===== src/rtl/ram_arbiter.sv =====
// ----------------------------------------------------------------------------
// ram_arbiter
//
// Two-port round-robin arbiter in front of a single-port synchronous RAM,
// with a built-in sequencer that clears the whole array to zero.
//
// Ports
//   clk, rst                 clock; asynchronous active-high reset
//   req0/1, we0/1            per-port request and write select
//   addr0/1, wdata0/1        per-port address and write data
//   gnt0/1                   combinational grant (req & gnt at an edge = accept)
//   rvalid0/1                one-cycle read-data-valid strobe per port
//   rdata                    shared read data (straight from ram_dout)
//   clr_start                pulse: start clearing the array
//   clr_busy, clr_done       clear in progress / one-cycle completion pulse
//   ram_ce, ram_wr           registered RAM chip-enable / write-enable
//   ram_addr, ram_din        registered RAM address / write data
//   ram_dout                 RAM read data, one cycle after a read is sampled
// ----------------------------------------------------------------------------
module ram_arbiter #(
    parameter int DW = 16,
    parameter int AW = 8
) (
    input  logic          clk,
    input  logic          rst,
    input  logic          req0,
    input  logic          req1,
    input  logic          we0,
    input  logic          we1,
    input  logic [AW-1:0] addr0,
    input  logic [AW-1:0] addr1,
    input  logic [DW-1:0] wdata0,
    input  logic [DW-1:0] wdata1,
    output logic          gnt0,
    output logic          gnt1,
    output logic          rvalid0,
    output logic          rvalid1,
    output logic [DW-1:0] rdata,
    input  logic          clr_start,
    output logic          clr_busy,
    output logic          clr_done,
    output logic          ram_ce,
    output logic          ram_wr,
    output logic [AW-1:0] ram_addr,
    output logic [DW-1:0] ram_din,
    input  logic [DW-1:0] ram_dout
);

    typedef enum logic {
        ARB   = 1'b0,
        CLEAR = 1'b1
    } state_t;

    state_t        r_state;
    logic          r_prio;      // 0: port 0 wins a tie, 1: port 1 wins a tie
    logic [AW-1:0] r_cnt;       // clear address counter
    logic          r_tag_v;     // tag stage 1: read issued to RAM this cycle
    logic          r_tag_port;  // tag stage 1: which port owns that read
    logic          r_rvalid0;
    logic          r_rvalid1;
    logic          r_clr_busy;
    logic          r_clr_done;
    logic          r_ram_ce;
    logic          r_ram_wr;
    logic [AW-1:0] r_ram_addr;
    logic [DW-1:0] r_ram_din;

    logic          w_arb_ok;
    logic          w_gnt0;
    logic          w_gnt1;
    logic          w_acc;
    logic          w_sel_we;
    logic [AW-1:0] w_sel_addr;
    logic [DW-1:0] w_sel_wdata;

    // Grants only exist in ARB; a clr_start in the same cycle takes precedence
    // so the pending request stays pending until the clear has finished.
    assign w_arb_ok = !rst && (r_state == ARB) && !clr_start;
    assign w_gnt0   = w_arb_ok && req0 && (!req1 || !r_prio);
    assign w_gnt1   = w_arb_ok && req1 && (!req0 ||  r_prio);
    assign w_acc    = w_gnt0 || w_gnt1;

    // NOTE: combinational selection is written as continuous assigns so every
    // path has a value and no latch can be inferred.
    assign w_sel_we    = w_gnt1 ? we1    : we0;
    assign w_sel_addr  = w_gnt1 ? addr1  : addr0;
    assign w_sel_wdata = w_gnt1 ? wdata1 : wdata0;

    always_ff @(posedge clk or posedge rst) begin
        if (rst) begin
            r_state    <= ARB;
            r_prio     <= 1'b0;
            r_cnt      <= '0;
            r_tag_v    <= 1'b0;
            r_tag_port <= 1'b0;
            r_rvalid0  <= 1'b0;
            r_rvalid1  <= 1'b0;
            r_clr_busy <= 1'b0;
            r_clr_done <= 1'b0;
            r_ram_ce   <= 1'b0;
            r_ram_wr   <= 1'b0;
            r_ram_addr <= '0;
            r_ram_din  <= '0;
        end else begin
            // NOTE: non-blocking assignments throughout, so every register
            // below sees the pre-edge value of every other register.
            // Tag stage 2: the RAM samples the read at this edge, so its data
            // is on ram_dout for exactly the cycle this strobe is high.
            r_rvalid0  <= r_tag_v && !r_tag_port;
            r_rvalid1  <= r_tag_v &&  r_tag_port;
            r_tag_v    <= 1'b0;
            r_clr_done <= 1'b0;

            case (r_state)
                ARB: begin
                    if (clr_start) begin
                        r_state    <= CLEAR;
                        r_clr_busy <= 1'b1;
                        r_cnt      <= '0;
                        r_ram_ce   <= 1'b0;
                        r_ram_wr   <= 1'b0;
                    end else if (w_acc) begin
                        r_ram_ce   <= 1'b1;
                        r_ram_wr   <= w_sel_we;
                        r_ram_addr <= w_sel_addr;
                        r_ram_din  <= w_sel_wdata;
                        // Favour the other port next time both request.
                        r_prio     <= w_gnt0;
                        r_tag_v    <= !w_sel_we;
                        r_tag_port <= w_gnt1;
                    end else begin
                        r_ram_ce   <= 1'b0;
                        r_ram_wr   <= 1'b0;
                    end
                end

                CLEAR: begin
                    // clr_start is not looked at here, so a pulse during the
                    // sequence neither restarts nor extends it.
                    r_ram_ce   <= 1'b1;
                    r_ram_wr   <= 1'b1;
                    r_ram_addr <= r_cnt;
                    r_ram_din  <= '0;
                    r_cnt      <= r_cnt + 1'b1;  // wraps to 0 after the top address
                    if (r_cnt == {AW{1'b1}}) begin
                        r_state    <= ARB;
                        r_clr_busy <= 1'b0;
                        r_clr_done <= 1'b1;
                    end
                end

                default: r_state <= ARB;
            endcase
        end
    end

    assign gnt0     = w_gnt0;
    assign gnt1     = w_gnt1;
    assign rvalid0  = r_rvalid0;
    assign rvalid1  = r_rvalid1;
    assign rdata    = ram_dout;
    assign clr_busy = r_clr_busy;
    assign clr_done = r_clr_done;
    assign ram_ce   = r_ram_ce;
    assign ram_wr   = r_ram_wr;
    assign ram_addr = r_ram_addr;
    assign ram_din  = r_ram_din;

endmodule

===== config.mk =====
export PLATFORM = ihp-sg13g2
export DESIGN_NAME = ram_arbiter
export DESIGN_NICKNAME = d
export VERILOG_FILES = /design/src/rtl/ram_arbiter.sv
export SDC_FILE = /design/constraint.sdc
export NUM_CORES = 1
export LEC_CHECK = 0
export ABC_CLOCK_PERIOD_IN_PS = 3600
export BUFFER_PORTS_ARGS = -buffer_cell sg13g2_buf_2
export CAP_MARGIN = 5
export CORE_MARGIN = 20
export CORE_UTILIZATION = 35
export CTS_BUF_LIST = sg13g2_buf_4
export DETAILED_ROUTE_END_ITERATION = 8
export PLACE_DENSITY = 0.7
export SETUP_SLACK_MARGIN = 0.2
export SYNTH_ARGS = -nofsm -noshare
export SYNTH_HDL_FRONTEND = slang
export SYNTH_SLANG_ARGS = --single-unit

===== constraint.sdc =====
create_clock -name clk -period 3.6 [get_ports clk]
set_input_delay 0.9 -clock clk [delete_from_list [all_inputs] [get_ports clk]]
set_output_delay 0.9 -clock clk [all_outputs]
set_load 0.01 [all_outputs]

==> flow_metrics.tcl, run 1 <==
set metrics [dict create \
    holdCritPathClass "register to register" \
    r2r_slack_ns 2.37 \
    yosys.area.top_type_share_pct 55.0 \
    synthXorXnorAreaFrac_pct 0 \
    required_ns 2.70 \
    clock-sinks 42 \
    synthSimpleGateAreaFrac_pct 19.3 \
    mostFrequentLayoutCells "buf_2 (86), dfrbpq_1 (42), nor2_1 (37)" \
    p_per_area_nw_per_um2 251 \
    yosys_warnings 1 \
    min_from "r_tag_v" \
    cp_common_cell "buf_2" \
    hold_depth 1 \
    path_class "primary input to output pin" \
    hold_end "rvalid1" \
    layout_commonest_cell "buf_2" \
    fp.coreArea_um2 10100 \
    synth-compound-area-share_pct 14.6 \
    htree_levels 3 \
    routedWlPerCell_um 27.6 \
    grt_overflow 0 \
    grt_max_degree 9 \
    wl_um 8750 \
    slew_violations 0 \
    slowest_delay_ns 0.30 \
    first_global_vias 1889 \
    endpoint_kind "output pin" \
    regToRegEndpoint "r_tag_v" \
    postPlaceCellArea_um2 4420 \
    grt_pass1_wl_um 12800 \
    clk_latency_ns 0.23 \
    route.detailed.drc 0 \
    synth.largest_area_cell "dfrbpq_1" \
    drtIter0Drc 102 \
    fin_tns_setup_ns 0 \
    finalHoldViolations 0 \
    rsz0062_at_grt "false" \
    hpwl_um 7080 \
    cap_violations 0 \
    fillers 644 \
    place_congestion 0.532 \
    initial_utilization_pct 36.9 \
    fmax_mhz 385 \
    io_buffers 86 \
    worst-path-max-fanout 7 \
    postCtsHoldBufs 0 \
    tightest_slew_ns 0.311 \
    cts_max_path_buffers 2 \
    seq_area_frac_synth_pct 55.0 \
    drive_gt1_share_pct 31.2 \
    slew_headroom_pct 87.6 \
    antenna_cells 0 \
    skew_ns 0.00425 \
    final_nets 384 \
    cts_buffers 9 \
    timing.final.ws_setup_ns 1.00 \
    p_leak_nw 364 \
    critPathLaunchType "primary input" \
    r2r_start "r_state" \
    startpoint "clr_start" \
    post_cts_resized 0 \
    dr.pass1.iters 4 \
    cts_root_buffer "buf_4" \
    synth_comb_area_leader "simple AND/OR/NAND/NOR gates" \
    muxShareOfSynthArea_pct 3.88 \
    tapCellCount 0 \
    rows 26 \
    finalSetupViolCount 0 \
    syn_inst 226 \
    r2r_cells 5 \
    synth-seq-cells 42 \
    vias_per_cell 5.50 \
    period_needed_ns 2.60 \
    dieArea_um2 20600 \
    die_width_um 143 \
    crit_family "simple AND/OR/NAND/NOR gates" \
    grt_usage_pct 5.83 \
    antenna_found_initial 0 \
    cts_setup_buffers 0 \
    pin_count 119 \
    finalInstanceArea_um2 4580 \
    period_share_pct 72.1 \
    critPathSlowestCell "nand3_1" \
    synth.cell_area_um2 3740 \
    drv_fanout 0 \
    via_count 1744 \
    worst-path-buf-inv 3 \
    fp.dieH_um 143 \
    ant_nets 0 \
    synth_area_leaders "dfrbpq_1 (55%), nor2_1 (7.2%), a21oi_1 (5.1%)" \
    syn_nets 297 \
    cts_tree "built" \
    path_cells "buf_2, nor3_2, nand3_1, inv_2, buf_2" \
    outcome "finished clean" \
    syn_area_per_cell_um2 16.6 \
    pre_cts_slack_ns 0.979 \
    path_clk_slew_ns 0.04 \
    area_growth_pct 22.5 \
    critPathArrivalTime_ns 1.70 \
    yosysUniqueCellTypes 25 \
    vdd_drop_max_uv 2740 \
]
-- kinds of logic after synthesis --
| logic type | count (synthesis) |
|---|---|
| buffers and inverters | 35 |
| AO/OA/AOI/OAI | 55 |
| flip-flops | 42 |
| AND/OR/NAND/NOR | 86 |
| multiplexers | 8 |
-- synthesized netlist by cell type --
cell	n
dfrbpq_1	42
nor2_1	37
a21oi_1	21
buf_1	20
o21ai_1	18
nor3_1	16
nand2_1	13
a21o_1	10
mux2_1	8
buf_2	7
a22oi_1	6
inv_1	6
nand3_1	5
and2_1	3
and4_1	2
nand2b_1	2
nor2b_1	2
and3_2	1
buf_8	1
inv_2	1
nand3b_1	1
nor2_2	1
nor3_2	1
or2_1	1
or3_1	1
-- registers in the layout, indices dropped and copies added (netlist names) --
name,count
r_tag_port,1
rvalid1,1
r_tag_v,1
r_prio,1
rvalid0,1
ram_wr,1
ram_addr,8
ram_ce,1
clr_busy,1
r_cnt,8
ram_din,16
clr_done,1
r_state,1
-- worst max-delay path by stage --
stage | to | slack [ns] | cells after the start
floorplan | gnt0 | 1.37 | 4
global placement | gnt1 | 1.06 | 5
detailed placement | gnt1 | 0.98 | 5
CTS | gnt1 | 0.98 | 5
global route | gnt1 | 0.90 | 5
finish | gnt1 | 1.00 | 5
-- report_power, final --
group / switching [mW] / internal (mW) / total, mW
sequential: 0.0461 / 0.737 / 0.783
combinational: 0.0738 / 0.0864 / 0.160
clock: 0.108 / 0.0968 / 0.205
-- through the flow --
stage | total power [mW] | hold WS [ns] | utilization, % | std cells
floorplan | 0.877 | 0.237 | - | 226
global placement | 0.949 | 0.257 | 43.6 | 302
detailed placement | 0.954 | 0.258 | 43.6 | 302
CTS | 1.16 | 0.269 | 45.2 | 317
global route | 1.20 | 0.277 | 45.2 | 317
finish | 1.15 | 0.273 | 45.2 | 317
-- routing by layer --
layer	up-vias	global-route usage, %	wire (um)
Metal3	18	10.1	4220
Metal2	763	13.4	4480
Metal4	0	0.138	57
Metal5	-	0	0
Metal1	963	-	-
-- final cells by class --
class	count	area [um2]	area share, %
flip-flops and latches	42	2060	44.9
inverters	7	39.9	0.871
multi-input cells	149	1410	30.8
clock inverters	6	32.7	0.713
clock buffers	9	131	2.85
repair buffers	104	911	19.9
(Power assumes the default switching activity.)
==> run 2, diff against run 1 <==
--- a/config.mk
+++ b/config.mk
@@ -5,14 +5,14 @@
 export SDC_FILE = /design/constraint.sdc
 export NUM_CORES = 1
 export LEC_CHECK = 0
-export ABC_CLOCK_PERIOD_IN_PS = 3600
+export ABC_CLOCK_PERIOD_IN_PS = 2300
 export BUFFER_PORTS_ARGS = -buffer_cell sg13g2_buf_2
 export CAP_MARGIN = 5
 export CORE_MARGIN = 20
 export CORE_UTILIZATION = 35
 export CTS_BUF_LIST = sg13g2_buf_4
 export DETAILED_ROUTE_END_ITERATION = 8
-export PLACE_DENSITY = 0.7
+export PLACE_DENSITY = 0.72
 export SETUP_SLACK_MARGIN = 0.2
 export SYNTH_ARGS = -nofsm -noshare
 export SYNTH_HDL_FRONTEND = slang
==> constraint.sdc (replaced) <==
create_clock -name clk -period 2.3 [get_ports clk]
set_input_delay 0.575 -clock clk [delete_from_list [all_inputs] [get_ports clk]]
set_output_delay 0.575 -clock clk [all_outputs]
set_load 0.01 [all_outputs]
==> run 2 against run 1 <==
Core utilization about the same. Design area about the same. Sequential power rose by 57%. Clock power is 53% higher. First-iteration DRC count grew 18%. Non-clock buffer count stayed put. Largest cell class unchanged. Highest routed layer unchanged.
==> flow_metrics.tcl, run 2 (synthesis gave the netlist of run 1 again) <==
set metrics [dict create \
    tightest_slew_ns 0.311 \
    first_global_vias 1911 \
    routedWlPerCell_um 27.6 \
    p_per_area_nw_per_um2 392 \
    place_congestion 0.525 \
    fin_tns_setup_ns 0 \
    path_cells "buf_2, nor3_2, nand3_1, inv_1, buf_2" \
    area_growth_pct 22.6 \
    wl_um 8750 \
    hpwl_um 7190 \
    cts_buffers 9 \
    finalInstanceArea_um2 4580 \
    pre_cts_slack_ns 0.365 \
    htree_levels 3 \
    routed.top_layer "Metal4" \
    holdCritPathClass "register to register" \
    outcome "finished clean" \
    slew_violations 0 \
    die_width_um 143 \
    dr.pass1.iters 4 \
    tapCellCount 0 \
    worst-path-max-fanout 6 \
    grt_usage_pct 5.84 \
    dieArea_um2 20600 \
    postPlaceCellArea_um2 4420 \
    grt_overflow 0 \
    timing.final.ws_setup_ns 0.370 \
    critPathLaunchType "primary input" \
    finalHoldViolations 0 \
    drtIter0Drc 120 \
    crit_family "buffers and inverters" \
    antenna_found_initial 0 \
    fmax_mhz 518 \
    critPathArrivalTime_ns 1.35 \
    ant_nets 0 \
    final_nets 384 \
    vias_per_cell 5.57 \
    largest_reg_flops 16 \
    period_needed_ns 1.93 \
    endpoint_kind "output pin" \
    drive_gt1_share_pct 31.5 \
    slew_headroom_pct 87.6 \
    critPathSlowestCell "nand3_1" \
    required_ns 1.73 \
    path_clk_slew_ns 0.04 \
    period_share_pct 83.9 \
    cp_common_cell "buf_2" \
    wl_metal4_um 117 \
    io_buffers 86 \
    p_total_mw 1.80 \
    finalSetupViolCount 0 \
    vdd_drop_max_uv 4790 \
    layout_commonest_cell "buf_2" \
    via_count 1765 \
    postCtsHoldBufs 0 \
    mostFrequentLayoutCells "buf_2 (87), dfrbpq_1 (42), nor2_1 (37)" \
    grt_max_degree 9 \
    wl_metal2_um 4590 \
    post_cts_resized 0 \
    pin_count 119 \
    p_leak_nw 365 \
    antenna_cells 0 \
    cts_max_path_buffers 2 \
    path_class "primary input to output pin" \
    skew_ns 0.00308 \
    wl_metal3_um 4040 \
    grt_pass1_wl_um 13000 \
    worst-path-buf-inv 3 \
    initial_utilization_pct 36.9 \
    fp.dieH_um 143 \
    fp.coreArea_um2 10100 \
    drv_fanout 0 \
    cap_violations 0 \
    cts_root_buffer "buf_4" \
    clock-sinks 42 \
    route.detailed.drc 0 \
    slowest_delay_ns 0.24 \
    cts_tree "built" \
    clk_latency_ns 0.22 \
    rsz0062_at_grt "false" \
    rows 26 \
    cts_setup_buffers 0 \
]
-- run 2: cell types whose count changed in the layout (fill, tap and decap cells not counted) --
cell | previous run | this run
buf_2 | 86 | 87
buf_1 | 18 | 17
-- run 2: cell type report --
type / instances / area [um2]
Clock buffer: 9 / 131
Clock inverter: 6 / 32.7
Fill cell: 647 / 5560
Inverter: 7 / 39.9
Multi-Input combinational cell: 149 / 1410
Sequential cell: 42 / 2060
Timing Repair Buffer: 104 / 913
-- run 2: path summary, 6_finish.rpt --
check | from | to | slack (ns) | cells past startpoint
max | clr_start | gnt0 | 0.37 | 5
max reg2reg | r_state | ram_din[2] | 0.90 | 6
max in group asynchronous | rst | ram_addr[2] | 1.04 | 4
min in group asynchronous | rst | r_cnt[5] | 0.74 | 2
min | r_tag_port | rvalid0 | 0.26 | 1
min reg2reg | r_tag_port | rvalid0 | 0.26 | 1
-- run 2: per-stage QoR --
stage	std cells	hold WS (ns)	utilization (%)
finish	317	0.262	45.2
global route	317	0.282	45.2
CTS	317	0.264	45.2
detailed placement	302	0.253	43.6
global placement	302	0.255	43.6
floorplan	226	0.237	-
-- run 2: metal layers --
layer,global-route usage (%),up-vias
Metal5,0,-
Metal4,0.161,0
Metal3,9.83,32
Metal2,13.8,765
Metal1,-,968
-- run 2: worst reg2reg max path: cells and delay by family (launching register included) --
family	cells	stage delay, ns
buffers and inverters	4	0.79
AOI/OAI and AO/OA	1	0.11
DFF	1	0.25
and+or+nand+nor	1	0.11
-- run 2: power by group --
part           internal (mW)  switching (mW)
clock network          0.151           0.162
logic                  0.136           0.118
registers               1.15          0.0741
